This run uses the IHP SG13G2 PDK with a modified .lib file. The gates' delay, capacitance and power values were changed, so the results differ from those of the original IHP SG13G2. The other PDK files (.lef, .gds, wire RC) are unchanged.

### config.mk
export PLATFORM = ihp-sg13g2
export DESIGN_NAME = bus_arbiter
export DESIGN_NICKNAME = d
export VERILOG_FILES = /design/src/rtl/arb_pkg.sv /design/src/rtl/bus_arbiter_decoder.sv /design/src/rtl/bus_arbiter.sv
export SDC_FILE = /design/constraint.sdc
export NUM_CORES = 1
export LEC_CHECK = 0
export BUFFER_PORTS_ARGS = -buffer_cell sg13g2_buf_2
export CAP_MARGIN = 40
export CORE_AREA = 24 24 87 90
export DETAILED_ROUTE_END_ITERATION = 6
export DIE_AREA = 0 0 111 114
export LIB_FILES = /design/modified/sg13g2_stdcell_typ_1p20V_25C.lib
export PLACE_DENSITY = 0.58
export SETUP_SLACK_MARGIN = 0.15
export SKIP_CTS_REPAIR_TIMING = 1
export SLEW_MARGIN = 20
export SYNTH_ARGS = -nofsm -noshare
export SYNTH_HDL_FRONTEND = slang
export SYNTH_SLANG_ARGS = --single-unit
### constraint.sdc
create_clock -name i_clk -period 1.1 [get_ports i_clk]
set_input_delay 0.165 -clock i_clk [delete_from_list [all_inputs] [get_ports i_clk]]
set_output_delay 0.165 -clock i_clk [all_outputs]
set_load 0.1 [all_outputs]
### src/rtl/arb_pkg.sv
// Shared types and helpers for the four-master round-robin bus arbiter.
package arb_pkg;
   localparam int NUM_REQ = 4;
   localparam int SEL_W   = 2;

   typedef enum logic {IDLE, BUSY} arb_state_t;

   // First set request scanning ptr, ptr+1, ... with 2-bit wrap; offset 0 wins.
   function automatic logic [SEL_W-1:0] rr_pick(input logic [NUM_REQ-1:0] req,
                                                input logic [SEL_W-1:0]   ptr);
      logic [SEL_W-1:0] idx;
      rr_pick = ptr;
      for (int i = NUM_REQ-1; i >= 0; i--) begin
         idx = ptr + SEL_W'(i);
         if (req[idx]) rr_pick = idx;
      end
   endfunction
endpackage

### src/rtl/bus_arbiter_decoder.sv
// 2-to-4 one-hot decoder driving the arbiter's grant vector.
module Decoder
   import arb_pkg::*;
(
   input  logic [SEL_W-1:0]   i_sel,
   output logic [NUM_REQ-1:0] o_dec
);
   always_comb begin
      o_dec        = '0;
      o_dec[i_sel] = 1'b1;
   end
endmodule

### src/rtl/bus_arbiter.sv
// Four-requester round-robin arbiter with hold limit and one-cycle turnaround
// between owners; all outputs come from registers.
module bus_arbiter
   import arb_pkg::*;
#(
   parameter int MAX_HOLD = 8
)(
   input  logic               i_clk,
   input  logic               i_rst_n,
   input  logic [NUM_REQ-1:0] i_req,
   input  logic               i_done,
   output logic               o_grant_valid,
   output logic [SEL_W-1:0]   o_grant_sel,
   output logic [NUM_REQ-1:0] o_grant,
   output logic               o_timeout
);
   localparam int CNT_W = (MAX_HOLD < 1) ? 1 : $clog2(MAX_HOLD + 1);
   // With no hold limit the counter just parks at 1.
   localparam logic [CNT_W-1:0] CNT_SAT = (MAX_HOLD == 0) ? CNT_W'(1) : CNT_W'(MAX_HOLD);

   arb_state_t         r_state;
   logic [SEL_W-1:0]   r_ptr;
   logic [SEL_W-1:0]   r_sel;
   logic [CNT_W-1:0]   r_cnt;
   logic               r_timeout;
   logic               w_forced;
   logic               w_release;
   logic [NUM_REQ-1:0] w_dec;

   assign w_forced  = (MAX_HOLD != 0) && (r_cnt == CNT_SAT) && !i_done && i_req[r_sel];
   assign w_release = i_done || !i_req[r_sel] || w_forced;

   always_ff @(posedge i_clk or negedge i_rst_n) begin
      if (!i_rst_n) begin
         r_state   <= IDLE;
         r_ptr     <= '0;
         r_sel     <= '0;
         r_cnt     <= '0;
         r_timeout <= 1'b0;
      end else begin
         case (r_state)
            IDLE: begin
               r_timeout <= 1'b0;
               if (|i_req) begin
                  r_sel   <= rr_pick(i_req, r_ptr);
                  r_cnt   <= CNT_W'(1);
                  r_state <= BUSY;
               end
            end
            BUSY: begin
               if (w_release) begin
                  r_state   <= IDLE;
                  r_ptr     <= r_sel + SEL_W'(1);
                  r_cnt     <= '0;
                  r_timeout <= w_forced;
               end else begin
                  r_timeout <= 1'b0;
                  if (r_cnt != CNT_SAT) r_cnt <= r_cnt + CNT_W'(1);
               end
            end
         endcase
      end
   end

   Decoder u_dec (
      .i_sel (r_sel),
      .o_dec (w_dec)
   );

   assign o_grant_valid = (r_state == BUSY);
   assign o_grant_sel   = r_sel;
   assign o_grant       = w_dec & {NUM_REQ{o_grant_valid}};
   assign o_timeout     = r_timeout;
endmodule

### ihp-sg13g2_excerpts/config.mk
# Excerpt of ihp-sg13g2/config.mk
# A value set with ?= is a default, which the design's own settings replace.
export DONT_USE_CELLS += \
sg13g2_lgcp_1 \
sg13g2_sighold \
sg13g2_slgcp_1 \
sg13g2_dfrbp_2
export CORE_MARGIN ?= 17.5
export PLACE_DENSITY ?= 0.65
export MIN_ROUTING_LAYER    ?= Metal2
export MAX_ROUTING_LAYER    ?= Metal5
### ihp-sg13g2_excerpts/tech.lef
# Excerpt of ihp-sg13g2/lef/sg13g2_tech.lef
LAYER Metal2
  TYPE ROUTING ;
  DIRECTION VERTICAL ;
  PITCH 0.48 ;
  WIDTH 0.20 ;
END Metal2
LAYER Metal3
  TYPE ROUTING ;
  DIRECTION HORIZONTAL ;
  PITCH 0.42 ;
  WIDTH 0.20 ;
END Metal3
LAYER Metal4
  TYPE ROUTING ;
  DIRECTION VERTICAL ;
  PITCH 0.48 ;
  WIDTH 0.20 ;
END Metal4
LAYER Metal5
  TYPE ROUTING ;
  DIRECTION HORIZONTAL ;
  PITCH 0.42 ;
  WIDTH 0.20 ;
END Metal5
# Excerpt of ihp-sg13g2/lef/sg13g2_stdcell.lef
SITE CoreSite
  CLASS CORE ;
  SIZE 0.48 BY 3.78 ;
END CoreSite
### ihp-sg13g2_excerpts/setRC.tcl
# Excerpt of ihp-sg13g2/setRC.tcl
# Resistance in kohm and capacitance in pF, per um of wire. Final timing uses extracted values instead.
set_layer_rc -layer Metal2 -resistance 2.53519E-03 -capacitance 1.69121E-04
set_layer_rc -layer Metal3 -resistance 1.54329E-03 -capacitance 1.82832E-04
set_layer_rc -layer Metal4 -resistance 6.31424E-04 -capacitance 1.66454E-04
set_layer_rc -layer Metal5 -resistance 6.84051E-04 -capacitance 8.57431E-05
set_wire_rc -signal -resistance 2.07259E-03 -capacitance 1.73072E-04
set_wire_rc -clock -resistance 2.48603E-03 -capacitance 1.44812E-04
### ihp-sg13g2_excerpts/modified/cells.lib
/* modified .lib: these are not the original PDK's values */
/* An excerpt, not the whole library; the values are the modified ones that the flow read. Cells:
   for some kinds of gate, the type with the most total area after synthesis of the first run. Some
   cells of the worst setup path after layout of the first run are included. Delay tables are given
   for some arcs of that path, cut to the rows and columns near its slews and loads. Further tables
   are examples, with their first few index points only. Other cells, attributes and tables are
   omitted. */
/* /design/modified/sg13g2_stdcell_typ_1p20V_25C.lib (modified) */
library (sg13g2_stdcell_typ_1p20V_25C) {
  delay_model : table_lookup;
  capacitive_load_unit (1,pf);
  leakage_power_unit : "1pW";
  time_unit : "1ns";
  voltage_unit : "1V";
  nom_voltage : 1.2;
  power_lut_template (POWER_7x7ds1) {
    variable_1 : input_transition_time;
    variable_2 : total_output_net_capacitance;
  }
  lu_table_template (TIMING_DELAY_7x7ds1) {
    variable_1 : input_net_transition;
    variable_2 : total_output_net_capacitance;
  }
  power_lut_template (passive_POWER_7x1ds1) {
    variable_1 : input_transition_time;
  }
  cell (sg13g2_a22oi_1) {
    area : 10.8486;
    cell_leakage_power : 74.9871;
    pin (Y) {
      direction : "output";
      function : "!((A1*A2)+(B1*B2))";
      timing () {
        related_pin : "A1";
        timing_sense : negative_unate;
        timing_type : combinational;
        cell_rise (TIMING_DELAY_7x7ds1) {
          index_1 ("0.0186, 0.0966");
          index_2 ("0.001, 0.0234, 0.039");
          values ( \
            "0.0378527, 0.129885, 0.193019", \
            "0.0574196, 0.153199, 0.216594" \
          );
        }
      }
    }
    pin (A1) {
      direction : "input";
      capacitance : 0.00279325;
    }
    pin (A2) {
      direction : "input";
      capacitance : 0.00278612;
    }
    pin (B1) {
      direction : "input";
      capacitance : 0.00273408;
    }
    pin (B2) {
      direction : "input";
      capacitance : 0.00271385;
    }
  }
  cell (sg13g2_and3_1) {
    area : 12.7008;
    cell_leakage_power : 79.1975;
    pin (X) {
      direction : "output";
      function : "(A*B*C)";
      timing () {
        related_pin : "A";
        timing_sense : positive_unate;
        timing_type : combinational;
        cell_rise (TIMING_DELAY_7x7ds1) {
          index_1 ("0.0186, 0.0966");
          index_2 ("0.001, 0.0234");
          values ( \
            "0.0683243, 0.125786", \
            "0.092492, 0.150342" \
          );
        }
      }
    }
    pin (A) {
      direction : "input";
      capacitance : 0.00228215;
    }
    pin (B) {
      direction : "input";
      capacitance : 0.00226297;
    }
    pin (C) {
      direction : "input";
      capacitance : 0.00227023;
    }
  }
  cell (sg13g2_buf_1) {
    area : 7.2576;
    cell_leakage_power : 50.7458;
    pin (X) {
      direction : "output";
      function : "A";
    }
    pin (A) {
      direction : "input";
      capacitance : 0.00255763;
    }
  }
  cell (sg13g2_buf_2) {
    area : 9.072;
    pin (X) {
      direction : "output";
      function : "A";
      timing () {
        related_pin : "A";
        timing_sense : positive_unate;
        timing_type : combinational;
        cell_fall (TIMING_DELAY_7x7ds1) {
          index_1 ("0.0186, 0.0966, 0.174");
          index_2 ("0.001, 0.0468");
          values ( \
            "0.0677629, 0.13605", \
            "0.108035, 0.177765", \
            "0.134512, 0.206357" \
          );
        }
      }
    }
    pin (A) {
      direction : "input";
      capacitance : 0.00295976;
    }
  }
  cell (sg13g2_buf_8) {
    area : 23.5872;
    pin (X) {
      direction : "output";
      function : "A";
      timing () {
        related_pin : "A";
        timing_sense : positive_unate;
        timing_type : combinational;
        cell_rise (TIMING_DELAY_7x7ds1) {
          index_1 ("0.0186, 0.0966");
          index_2 ("0.001, 0.1872");
          values ( \
            "0.0620161, 0.142869", \
            "0.103983, 0.186141" \
          );
        }
      }
    }
    pin (A) {
      direction : "input";
      capacitance : 0.00967933;
    }
  }
  cell (sg13g2_dfrbpq_1) {
    area : 48.9888;
    cell_leakage_power : 336.941;
    pin (Q) {
      direction : "output";
      function : "IQ";
    }
    pin (CLK) {
      direction : "input";
      capacitance : 0.00246502;
      internal_power () {
        rise_power (passive_POWER_7x1ds1) {
          index_1 ("0.0186, 0.0966, 0.174");
          values ( \
            "0.00740136, 0.00714254, 0.00716022" \
          );
        }
      }
    }
    pin (D) {
      direction : "input";
      capacitance : 0.00126346;
    }
    pin (RESET_B) {
      direction : "input";
      capacitance : 0.00452713;
    }
    ff (IQ,IQN) {
      clear : "RESET_B'";
      clocked_on : "CLK";
      next_state : "D";
    }
  }
  cell (sg13g2_dfrbpq_2) {
    area : 50.8032;
    pin (Q) {
      direction : "output";
      function : "IQ";
      timing () {
        related_pin : "CLK";
        timing_sense : non_unate;
        timing_type : rising_edge;
        cell_fall (TIMING_DELAY_7x7ds1) {
          index_1 ("0.0186, 0.0966");
          index_2 ("0.001, 0.0468, 0.078");
          values ( \
            "0.153452, 0.210835, 0.24309", \
            "0.188023, 0.24534, 0.277629" \
          );
        }
      }
    }
    pin (CLK) {
      direction : "input";
      capacitance : 0.00247336;
    }
    pin (D) {
      direction : "input";
      capacitance : 0.00126672;
    }
    pin (RESET_B) {
      direction : "input";
      capacitance : 0.00456634;
    }
    ff (IQ,IQN) {
      clear : "RESET_B'";
      clocked_on : "CLK";
      next_state : "D";
    }
  }
  cell (sg13g2_inv_1) {
    area : 5.4432;
    cell_leakage_power : 29.6115;
    pin (Y) {
      direction : "output";
      function : "!(A)";
      timing () {
        related_pin : "A";
        timing_sense : negative_unate;
        timing_type : combinational;
        cell_rise (TIMING_DELAY_7x7ds1) {
          index_1 ("0.0186, 0.0966");
          index_2 ("0.001, 0.0234, 0.039");
          values ( \
            "0.0234438, 0.0967825, 0.146076", \
            "0.0454101, 0.145212, 0.19647" \
          );
        }
      }
    }
    pin (A) {
      direction : "input";
      capacitance : 0.00263805;
    }
  }
  cell (sg13g2_mux2_1) {
    area : 18.144;
    cell_leakage_power : 172.437;
    pin (X) {
      direction : "output";
      function : "(!S*A0)+(S*A1)";
      timing () {
        related_pin : "A0";
        timing_sense : positive_unate;
        timing_type : combinational;
        cell_rise (TIMING_DELAY_7x7ds1) {
          index_1 ("0.0186, 0.0966");
          index_2 ("0.001, 0.0234, 0.039");
          values ( \
            "0.0793178, 0.150218, 0.194784", \
            "0.114972, 0.186207, 0.23087" \
          );
        }
      }
      internal_power () {
        related_pin : "S";
        rise_power (POWER_7x7ds1) {
          index_1 ("0.0186, 0.0966, 0.174");
          index_2 ("0.001, 0.0234, 0.039");
          values ( \
            "0.00744295, 0.00775504, 0.00777759", \
            "0.00736805, 0.00766432, 0.00771221", \
            "0.00734247, 0.00758068, 0.00763119" \
          );
        }
      }
    }
    pin (A0) {
      direction : "input";
      capacitance : 0.00241908;
    }
    pin (A1) {
      direction : "input";
      capacitance : 0.00250961;
    }
    pin (S) {
      direction : "input";
      capacitance : 0.00439377;
    }
  }
  cell (sg13g2_nand2_1) {
    area : 7.2576;
    cell_leakage_power : 61.7467;
    pin (Y) {
      direction : "output";
      function : "!(A*B)";
      timing () {
        related_pin : "A";
        timing_sense : negative_unate;
        timing_type : combinational;
        cell_rise (TIMING_DELAY_7x7ds1) {
          index_1 ("0.0186, 0.0966");
          index_2 ("0.001, 0.0234, 0.039");
          values ( \
            "0.0197647, 0.0755685, 0.113184", \
            "0.0380239, 0.112676, 0.151633" \
          );
        }
      }
    }
    pin (A) {
      direction : "input";
      capacitance : 0.00265506;
    }
    pin (B) {
      direction : "input";
      capacitance : 0.00273987;
    }
  }
  cell (sg13g2_nor3_1) {
    area : 9.072;
    cell_leakage_power : 66.5589;
    pin (Y) {
      direction : "output";
      function : "!(A+B+C)";
    }
    pin (A) {
      direction : "input";
      capacitance : 0.00301098;
    }
    pin (B) {
      direction : "input";
      capacitance : 0.00302226;
    }
    pin (C) {
      direction : "input";
      capacitance : 0.00289876;
    }
  }
  cell (sg13g2_nor3_2) {
    area : 16.3296;
    pin (Y) {
      direction : "output";
      function : "!(A+B+C)";
      timing () {
        related_pin : "C";
        timing_sense : negative_unate;
        timing_type : combinational;
        cell_rise (TIMING_DELAY_7x7ds1) {
          index_1 ("0.0186, 0.0966");
          index_2 ("0.001, 0.0468");
          values ( \
            "0.0337975, 0.185074", \
            "0.050755, 0.206472" \
          );
        }
      }
    }
    pin (A) {
      direction : "input";
      capacitance : 0.00575969;
    }
    pin (B) {
      direction : "input";
      capacitance : 0.0057518;
    }
    pin (C) {
      direction : "input";
      capacitance : 0.00557185;
    }
  }
  cell (sg13g2_o21ai_1) {
    area : 9.072;
    cell_leakage_power : 65.8528;
    pin (Y) {
      direction : "output";
      function : "!((A1+A2)*B1)";
      timing () {
        related_pin : "A1";
        timing_sense : negative_unate;
        timing_type : combinational;
        cell_rise (TIMING_DELAY_7x7ds1) {
          index_1 ("0.0186, 0.0966");
          index_2 ("0.001, 0.0234");
          values ( \
            "0.0721888, 0.241517", \
            "0.102976, 0.276515" \
          );
        }
      }
      internal_power () {
        related_pin : "B1";
        rise_power (POWER_7x7ds1) {
          index_1 ("0.0186, 0.0966, 0.174");
          index_2 ("0.001, 0.0234");
          values ( \
            "0.00127734, 0.0016647", \
            "0.00116167, 0.00148667", \
            "0.0012735, 0.00137757" \
          );
        }
      }
    }
    pin (A1) {
      direction : "input";
      capacitance : 0.00424815;
    }
    pin (A2) {
      direction : "input";
      capacitance : 0.00420916;
    }
    pin (B1) {
      direction : "input";
      capacitance : 0.00404413;
    }
  }
  cell (sg13g2_or2_1) {
    area : 9.072;
    cell_leakage_power : 74.6817;
    pin (X) {
      direction : "output";
      function : "(A+B)";
      timing () {
        related_pin : "A";
        timing_sense : positive_unate;
        timing_type : combinational;
        cell_rise (TIMING_DELAY_7x7ds1) {
          index_1 ("0.0186, 0.0966, 0.174");
          index_2 ("0.001, 0.0234, 0.039");
          values ( \
            "0.0434024, 0.0942026, 0.127646", \
            "0.0720184, 0.123222, 0.156706", \
            "0.0904727, 0.142345, 0.175798" \
          );
        }
      }
    }
    pin (A) {
      direction : "input";
      capacitance : 0.00241938;
    }
    pin (B) {
      direction : "input";
      capacitance : 0.00225118;
    }
  }
  cell (sg13g2_xor2_1) {
    area : 14.5152;
    cell_leakage_power : 166.335;
    pin (X) {
      direction : "output";
      function : "(A^B)";
      timing () {
        related_pin : "A";
        timing_sense : non_unate;
        timing_type : combinational;
        cell_rise (TIMING_DELAY_7x7ds1) {
          index_1 ("0.0186, 0.0966, 0.174");
          index_2 ("0.001, 0.0234, 0.039");
          values ( \
            "0.0393466, 0.127747, 0.188292", \
            "0.0585175, 0.149924, 0.210666", \
            "0.0702495, 0.168592, 0.229843" \
          );
        }
      }
    }
    pin (A) {
      direction : "input";
      capacitance : 0.0074114;
    }
    pin (B) {
      direction : "input";
      capacitance : 0.00662494;
    }
  }
}
# results with the modified .lib
-- Cells and area after synthesis of the first run, for the excerpt's cell types
- instances and area (cell ; number ; total area (µm²)):
    dfrbpq_1 ; 10 ; 489.9
    o21ai_1 ; 11 ; 99.8
    mux2_1 ; 4 ; 72.6
    nand2_1 ; 9 ; 65.3
    xor2_1 ; 3 ; 43.5
    and3_1 ; 3 ; 38.1
    inv_1 ; 6 ; 32.7
    nor3_1 ; 3 ; 27.2
    a22oi_1 ; 2 ; 21.7
    or2_1 ; 1 ; 9.1
    buf_1 ; 1 ; 7.3
    types not in the excerpt (11) ; 21 ; 208.7
    total ; 74 ; 1115.8

-- Slew, load and delay along the final worst setup path of the first run
With extracted wires. A load is pins plus wire; the timer also models wire resistance, so a delay can differ from the table's value at that load.
- kind: register -> output
- launch clock arrival: 0.1739 ns
- arc by arc (cell ; arc ; edges ; input wire delay (ns) ; slew at the input (ns) ; fanout ; load capacitance (pF) ; arc delay (ns)):
    dfrbpq_2 ; CLK -> Q ; rise -> fall ; 0.0000 ; 0.0586 ; 7 ; 0.0329 ; 0.2106
    buf_2 ; A -> X ; fall -> fall ; 0.0007 ; 0.0580 ; 3 ; 0.0246 ; 0.1236
    nor3_2 ; C -> Y ; fall -> rise ; 0.0001 ; 0.0555 ; 1 ; 0.0112 ; 0.0758
    buf_8 ; A -> X ; rise -> rise ; 0.0001 ; 0.0775 ; 1 ; 0.1040 ; 0.1378
- data arrival time: 0.7244 ns
- required time: 0.9350 ns
- path slack: 0.2106 ns

# results with the modified .lib
==> flow_metrics.env, run 1 <==
export IMPL_path_buf_inv=2
export IMPL_nets=107
export IMPL_overflow=0
export IMPL_antennaDiodeCount=0
export IMPL_cp_max_fo=7
export IMPL_timing_final_crit_period_ns=0.889
export IMPL_leakagePower_nw=68.7
export IMPL_status="finished clean"
export IMPL_worstSetupStartpointType="flip-flop"
export IMPL_critPathSlowestCell="dfrbpq_2"
export IMPL_drive_gt1_share_pct=31.3
export IMPL_synth_area_per_cell_sq_um=15.1
export IMPL_yosys_top_cells_count="11 x o21ai_1, 10 x dfrbpq_1, 9 x nand2_1, 6 x inv_1"
export IMPL_area_delta_synth_final_pct=28.3
export IMPL_via_per_inst=5.86
export IMPL_routed_wl_mm=2.24
export IMPL_clk_pin_slew_ns=0.06
export IMPL_synth_yosys_seq_area_share_pct=43.9
export IMPL_p_per_area_mw_per_mm2=1140
export IMPL_vdd_drop_max_mv=6.58
export IMPL_endpoint_kind="primary output"
export IMPL_final_area_sq_mm=0.00143
export IMPL_cp_data_required_time_ns=0.94
export IMPL_totalNegativeSetupSlack_ns=0
export IMPL_io_buffers=14
export IMPL_rsz0062_at_grt="yes"
export IMPL_cts_max_level=1
export IMPL_synth_most_common_cell="o21ai_1"
export IMPL_vias=580
export IMPL_netlist_area_sq_mm=0.00112
export IMPL_placed_area_sq_mm=0.00128
export IMPL_coreArea_sq_mm=0.00380
export IMPL_cp_arrival_ns=0.72
export IMPL_path_cells="buf_2 -> nor3_2 -> buf_8"
export IMPL_synth_main_ff_cell="dfrbpq_1"
export IMPL_grt_max_degree=9
export IMPL_gp_congestion=0.516
export IMPL_drt_iter0_markers=65
export IMPL_pre_cts_ws_ns=0.190
export IMPL_nFillCells=249
export IMPL_die_area_sq_mm=0.0127
export IMPL_cts_buffers=3
export IMPL_syn_nets=81
export IMPL_synth_simple_area_share_pct=27.0
export IMPL_synth_comb_area_leader="simple AND/OR/NAND/NOR gates"
export IMPL_yosysWarnings=1
export IMPL_clkSinkCount=10
export IMPL_grt_antenna_before_repair=0
export IMPL_dp_hpwl_mm=1.81
export IMPL_io_pins=15
export IMPL_taps=0
export IMPL_crit_path_max_incr_delay_ns=0.21
export IMPL_firstDrtPassIters=4
export IMPL_drv_fanout=0
export IMPL_clk_latency_ns=0.18
export IMPL_num_rows=16
export IMPL_setup_slack_ns=0.211
export IMPL_synth_compound_area_share_pct=13.8
export IMPL_synthCells=74
export IMPL_path_class="reg -> out"
export IMPL_synth_area_leaders="dfrbpq_1 44%, o21ai_1 8.9%, mux2_1 6.5%"
export IMPL_grt_pass1_wl_mm=3.73
export IMPL_synth_mux_area_fraction_pct=6.50
export IMPL_finalHoldViolCount=0
export IMPL_fmax_ghz=1.12
export IMPL_synth_top_area_cell="dfrbpq_1"
export IMPL_fin_skew_ns=0.00292
export IMPL_path_delay_family="buffers and inverters"
export IMPL_start_util_pct=29.3
export IMPL_synth_top_area_share_pct=43.9
export IMPL_chipWidth_um=111
export IMPL_multi_input_area_sq_um=615
export IMPL_drc=0
export IMPL_synthDistinctLibCells=22
export IMPL_cap_violations=0
export IMPL_finalSetupViolations=0
export IMPL_hold_class="in -> async"
export IMPL_cts_tree="built"
export IMPL_root_buffer="buf_2"
export IMPL_finalCritPeriodShare_pct=80.9
export IMPL_wire_per_inst_um=22.7
export IMPL_ys_ff_latch=10
export IMPL_worst_pin_slew_ns=0.315
export IMPL_grt_pass1_vias=625
export IMPL_die_y_um=114
export IMPL_globalRouteTotalUtil_pct=2.65
export IMPL_relSlewSlack_pct=87.4
export IMPL_synthXorXnorAreaFrac_pct=5.20
export IMPL_final_seq_area_sq_um=495
export IMPL_clockBufferDepth=2
export IMPL_whs_ns=0.180
export IMPL_slew_violations=0
export IMPL_drtAntennaViolNets=0
## logic make-up (layout without fill, tap and decap cells)
family                    count (synthesis)  after routing
and+or+nand+nor                          33             33
AOI/OAI and AO/OA                        16             16
DFF                                      10             10
buffers and inverters                     7             32
xor gates and xnor gates                  4              4
muxes                                     4              4
## placed cells by master (no fill, tap or decap), types with 3 or more instances in the layout
cell type / n
buf_2: 13
o21ai_1: 11
nand2_1: 9
buf_1: 8
dfrbpq_1: 7
inv_1: 4
mux2_1: 4
nand3_1: 4
buf_8: 4
xor2_1: 3
dfrbpq_2: 3
## through the flow
step | utilization, % | total power (W) | instances
after CTS | 34.7 | 0.00153 | 94
after floorplan | - | 0.00123 | 74
after global routing | 37.6 | 0.00175 | 99
after global placement | 33.8 | 0.00141 | 90
after detailed placement | 33.8 | 0.00141 | 90
final | 37.6 | 0.00163 | 99
## worst paths after layout
kind                                 from        endpoint  slack (ns)  cells after the start
max                        o_grant_sel[1]      o_grant[1]        0.21                      3
min                               i_rst_n        r_cnt[2]        0.18                      1
max reg2reg                o_grant_sel[1]        r_cnt[2]        0.22                      5
min reg2reg                      r_cnt[3]        r_cnt[3]        0.28                      2
max in group asynchronous         i_rst_n  o_grant_sel[1]        0.66                      2
min in group i_clk               i_req[3]  o_grant_sel[1]        0.25                      3
## where the power goes
part           switching [W]  internal (W)
Combinational       0.000635      0.000299
Clock              0.0000708     0.0000475
Sequential          0.000131      0.000449
Total               0.000837      0.000796
## registers in the layout, indices dropped and copies added (netlist names)
| name | flops |
|---|---|
| o_timeout | 1 |
| r_ptr | 2 |
| o_grant_sel | 2 |
| o_grant_valid | 1 |
| r_cnt | 4 |
## worst reg2reg max path: stages, from the launching register on
cell      delay (ns)
dfrbpq_2        0.21
mux2_1          0.14
nand3_1         0.14
a21oi_2         0.11
nand2_2         0.08
o21ai_1         0.09
## per-layer routing
metal,global-route usage [%],wire (um),part of all wire [%],vias to the layer above
Metal1,-,-,-,314
Metal2,5.86,1060,47,258
Metal3,4.86,1160,52,8
Metal4,0,24,1.1,0
Metal5,0,0,0,-
## cell type report
class,count,area share [%]
Multi-Input combinational cell,57,43.0
Inverter,6,2.53
Sequential cell,10,34.6
Timing Repair Buffer,22,17.5
Clock buffer,4,2.41
Note: power is estimated with default switching activity, not from simulation.
==> run 2, diff against run 1 <==
clock period = 0.9 ns   (was 1.1 ns; I/O delays follow)
# results with the modified .lib
==> flow_metrics.env, run 2 (synthesis gave the netlist of run 1 again) <==
export IMPL_antennaDiodeCount=0
export IMPL_cts_max_level=1
export IMPL_gp_congestion=0.517
export IMPL_globalRouteTotalUtil_pct=2.87
export IMPL_cap_violations=0
export IMPL_drive_gt1_share_pct=29.5
export IMPL_io_buffers=14
export IMPL_slew_violations=0
export IMPL_wire_per_inst_um=23.0
export IMPL_status="complete, but fails checks"
export IMPL_fin_cells=105
export IMPL_grt_max_degree=9
export IMPL_cts_tree="built"
export IMPL_dp_hpwl_mm=1.95
export IMPL_p_total_w=0.00216
export IMPL_fin_skew_ns=0.000712
export IMPL_timing_final_crit_period_ns=0.914
export IMPL_rr_worst_depth=6
export IMPL_start_util_pct=29.3
export IMPL_taps=0
export IMPL_wl_metal2_mm=1.26
export IMPL_finalCritPeriodShare_pct=102
export IMPL_relSlewSlack_pct=90.4
export IMPL_area_delta_synth_final_pct=42.6
export IMPL_firstDrtPassIters=4
export IMPL_grt_pass1_vias=633
export IMPL_chipWidth_um=111
export IMPL_swShare_pct=49.7
export IMPL_hold_class="in -> async"
export IMPL_clk_latency_ns=0.18
export IMPL_num_rows=16
export IMPL_finalHoldViolCount=0
export IMPL_overflow=0
export IMPL_drc=0
export IMPL_r2r_start="o_grant_sel[1]"
export IMPL_final_area_sq_mm=0.00159
export IMPL_nFillCells=246
export IMPL_drtAntennaViolNets=0
export IMPL_leakagePower_nw=66.4
export IMPL_final_common_cell="buf_1"
export IMPL_finalSetupViolations=2
export IMPL_rsz0062_at_grt="yes"
export IMPL_setup_slack_ns=-0.0136
export IMPL_clockBufferDepth=2
export IMPL_cp_data_required_time_ns=0.97
export IMPL_worst_r2r_setup_slack_ns=-0.01
export IMPL_largest_reg_flops=4
export IMPL_drt_iter0_markers=52
export IMPL_vdd_drop_max_mv=11.9
export IMPL_clk_pin_slew_ns=0.06
export IMPL_internal_power_w=0.00109
export IMPL_nets=113
export IMPL_cp_max_fo=4
export IMPL_io_pins=15
export IMPL_placed_cells=95
export IMPL_die_area_sq_mm=0.0127
export IMPL_fmax_ghz=1.09
export IMPL_endpoint_kind="flip-flop"
export IMPL_final_cell_mix="14 x buf_1, 11 x o21ai_1, 10 x buf_2, 9 x nand2_1, 7 x dfrbpq_1"
export IMPL_totalNegativeSetupSlack_ns=-0.0139
export IMPL_violations="negative setup slack"
export IMPL_placed_area_sq_mm=0.00147
export IMPL_p_clk_share_pct=6.9
export IMPL_drv_fanout=0
export IMPL_routed_wl_mm=2.41
export IMPL_clkSinkCount=10
export IMPL_pwr_share_seq_pct=31.6
export IMPL_via_per_inst=5.76
export IMPL_path_class="reg -> reg"
export IMPL_cp_arrival_ns=0.99
export IMPL_vias=605
export IMPL_grt_pass1_wl_mm=3.98
export IMPL_rr_endpoint="r_ptr[0]"
export IMPL_worst_pin_slew_ns=0.240
export IMPL_p_per_area_mw_per_mm2=1360
export IMPL_p_comb_share_pct=61.5
export IMPL_route_metal4_wl_um=7
export IMPL_p_sw_w=0.00108
export IMPL_cts_buffers=3
export IMPL_largest_register="r_cnt"
export IMPL_grt_antenna_before_repair=0
export IMPL_root_buffer="buf_2"
export IMPL_metal3_length_mm=1.15
export IMPL_worstSetupStartpointType="flip-flop"
export IMPL_coreArea_sq_mm=0.00380
export IMPL_die_y_um=114
==> run 2: cell type report <==
cell class,instances,area [sq um],area share (%)
clock buffer,4,34.5,2.17
sequential,10,495,31.1
timing repair buffer,28,406,25.5
multi-input combinational,57,615,38.7
inverter,6,39.9,2.51
==> run 2: worst max-delay path, cell delays in order (launching register included) <==
cell      delay (ns)
dfrbpq_2        0.20
mux2_1          0.14
nand3b_1        0.14
buf_1           0.12
o21ai_1         0.09
nand2_1         0.06
a22oi_1         0.06
==> run 2: worst max-delay path by stage <==
stage,slack (ns),endpoint,start,cells past startpoint
2_1_floorplan,-0.07,r_ptr[1],o_grant_sel[1],5
3_3_place_gp,0.04,r_ptr[1],r_cnt[3],5
3_5_place_dp,0.008,r_ptr[1],r_cnt[3],5
4_1_cts,-0.1,o_grant[2],o_grant_sel[1],3
5_1_grt,-0.07,r_ptr[0],o_grant_sel[1],6
6_report,-0.01,r_ptr[0],o_grant_sel[1],6
==> run 2: stage by stage <==
stage	hold slack, ns	worst slack [ns]	util [%]
detailed placement	0.276	0.00759	38.6
floorplan	0.224	-0.0655	-
CTS	0.185	-0.0979	39.6
global placement	0.259	0.0404	38.6
finish	0.189	-0.0136	41.8
global route	0.175	-0.0654	41.8
==> run 2: per-layer routing <==
layer   share of wire [%]  global-route usage (%)  up-vias
Metal2                 52                    7.17      276
Metal1                  -                       -      325
Metal3                 48                    4.63        4
Metal5                  0                       0        -
Metal4               0.29                       0        0
==> run 2: power by group through the flow <==
stage          combinational (W)  clock [W]  sequential, W
2_1_floorplan           0.000627          0       0.000908
3_3_place_gp             0.00125          0       0.000691
3_5_place_dp             0.00125          0       0.000693
4_1_cts                  0.00125   0.000155       0.000685
5_1_grt                  0.00142   0.000175       0.000704
6_report                 0.00133   0.000149       0.000684
==> run 3, diff against run 2 <==
REMOVE_ABC_BUFFERS = 1   (was not set)
clock period = 1.1 ns   (was 0.9 ns; I/O delays follow)
# results with the modified .lib
==> flow_metrics.env, run 3 (synthesis gave the netlist of run 1 again) <==
export IMPL_vias=576
export IMPL_area_delta_synth_final_pct=24.2
export IMPL_fin_cells=94
export IMPL_clkSinkCount=10
export IMPL_cp_data_required_time_ns=0.94
export IMPL_vdd_drop_max_mv=7.07
export IMPL_finalSetupViolations=0
export IMPL_placed_area_sq_mm=0.00126
export IMPL_nets=103
export IMPL_timing_final_crit_period_ns=0.939
export IMPL_overflow=0
export IMPL_antennaDiodeCount=0
export IMPL_coreArea_sq_mm=0.00380
export IMPL_cts_buffers=3
export IMPL_wire_per_inst_um=24.9
export IMPL_leakagePower_nw=69.5
export IMPL_utilization_pct=36.5
export IMPL_drive_gt1_share_pct=28.7
export IMPL_cts_max_level=1
export IMPL_taps=0
export IMPL_status="finished clean"
export IMPL_endpoint_kind="primary output"
export IMPL_num_rows=16
export IMPL_die_area_sq_mm=0.0127
export IMPL_p_total_w=0.00161
export IMPL_nFillCells=253
export IMPL_largest_reg_flops=4
export IMPL_critPathSlowestCell="dfrbpq_2"
export IMPL_die_y_um=114
export IMPL_finalCritPeriodShare_pct=85.4
export IMPL_chipWidth_um=111
export IMPL_rsz0062_at_grt="yes"
export IMPL_grt_antenna_before_repair=0
export IMPL_hold_class="in -> async"
export IMPL_final_common_cell="buf_2"
export IMPL_fmax_ghz=1.06
export IMPL_slew_violations=0
export IMPL_drtAntennaViolNets=0
export IMPL_cap_violations=0
export IMPL_largest_register="r_cnt"
export IMPL_worstSetupStartpointType="flip-flop"
export IMPL_dp_hpwl_mm=1.89
export IMPL_totalNegativeSetupSlack_ns=0
export IMPL_start_util_pct=29.3
export IMPL_clk_latency_ns=0.18
export IMPL_gp_congestion=0.498
export IMPL_root_buffer="buf_2"
export IMPL_cts_tree="built"
export IMPL_routed_wl_mm=2.34
export IMPL_p_per_area_mw_per_mm2=1160
export IMPL_grt_pass1_vias=594
export IMPL_clockBufferDepth=2
export IMPL_firstDrtPassIters=4
export IMPL_path_class="reg -> out"
export IMPL_crit_path_max_incr_delay_ns=0.21
export IMPL_path_cells="buf_2 -> and3_1 -> buf_8"
export IMPL_grt_pass1_wl_mm=3.86
export IMPL_clk_pin_slew_ns=0.06
export IMPL_final_area_sq_mm=0.00139
export IMPL_wl_metal2_mm=1.13
export IMPL_drt_iter0_markers=45
export IMPL_drc=0
export IMPL_routed_top_layer="Metal4"
export IMPL_io_pins=15
export IMPL_finalHoldViolCount=0
export IMPL_cp_max_fo=5
export IMPL_io_buffers=14
export IMPL_final_cell_mix="12 x buf_2, 11 x o21ai_1, 9 x nand2_1, 7 x dfrbpq_1"
export IMPL_metal3_length_mm=1.20
export IMPL_fin_skew_ns=0.000840
export IMPL_via_per_inst=6.13
export IMPL_grt_max_degree=8
export IMPL_relSlewSlack_pct=87.6
export IMPL_route_metal4_wl_um=19
export IMPL_worst_pin_slew_ns=0.310
export IMPL_globalRouteTotalUtil_pct=2.79
export IMPL_drv_fanout=0
export IMPL_placed_cells=91
export IMPL_cp_arrival_ns=0.77
[run 3: cell count changes in the layout (fill, tap and decap cells not counted)]
cell and delta:
inv_2 +1, and3_2 -2, buf_16 -4, nor2_2 -1, nor4_1 +1, buf_1 -11, inv_4 -1, buf_2 +2
buf_8 +3, nor4_2 -1, nor2_1 +1, and3_1 +2, buf_4 -1
[run 3: path summary, 6_finish.rpt]
kind | from | endpoint | slack [ns] | cells after the start
setup / recovery | o_grant_sel[1] | o_grant[2] | 0.16 | 3
hold / removal | i_rst_n | o_timeout | 0.19 | 1
setup reg to reg | r_cnt[3] | r_ptr[1] | 0.23 | 5
hold reg to reg | r_cnt[3] | r_cnt[3] | 0.27 | 2
max in group asynchronous | i_rst_n | r_cnt[1] | 0.65 | 2
min in group i_clk | i_req[3] | o_grant_sel[1] | 0.26 | 3
[run 3: final cells by class]
type                    instances  area (sq um)  area share (%)
clock buffers                   3          27.2            1.96
inverters                       6          36.3            2.62
multi-input cells              57           601            43.3
flip-flops and latches         10           495            35.7
repair buffers                 18           227            16.4
[run 3: through the flow]
step           hold slack [ns]  worst slack, ns
2_1_floorplan            0.244           -0.473
4_1_cts                  0.190         -0.00894
6_report                 0.189            0.161
3_3_place_gp             0.261            0.204
3_5_place_dp             0.258            0.183
5_1_grt                  0.182            0.110
[run 3: worst max-delay path, delay by kind of cell (launching register included)]
family	cells	cell delay (ns)
AND/OR/NAND/NOR	1	0.12
buffers and inverters	2	0.26
flip-flops	1	0.21
[run 3: report_power, final]
part / switching [W] / internal (W) / total, W
clock: 0.0000697 / 0.0000400 / 0.000110
sequential: 0.000124 / 0.000449 / 0.000574
combinational: 0.000642 / 0.000286 / 0.000927
total: 0.000836 / 0.000775 / 0.00161
[run 3: metal layers]
layer   up-vias  track usage [%]
Metal2      263             6.36
Metal5        -                0
Metal3        8             4.94
Metal1      305                -
Metal4        0                0
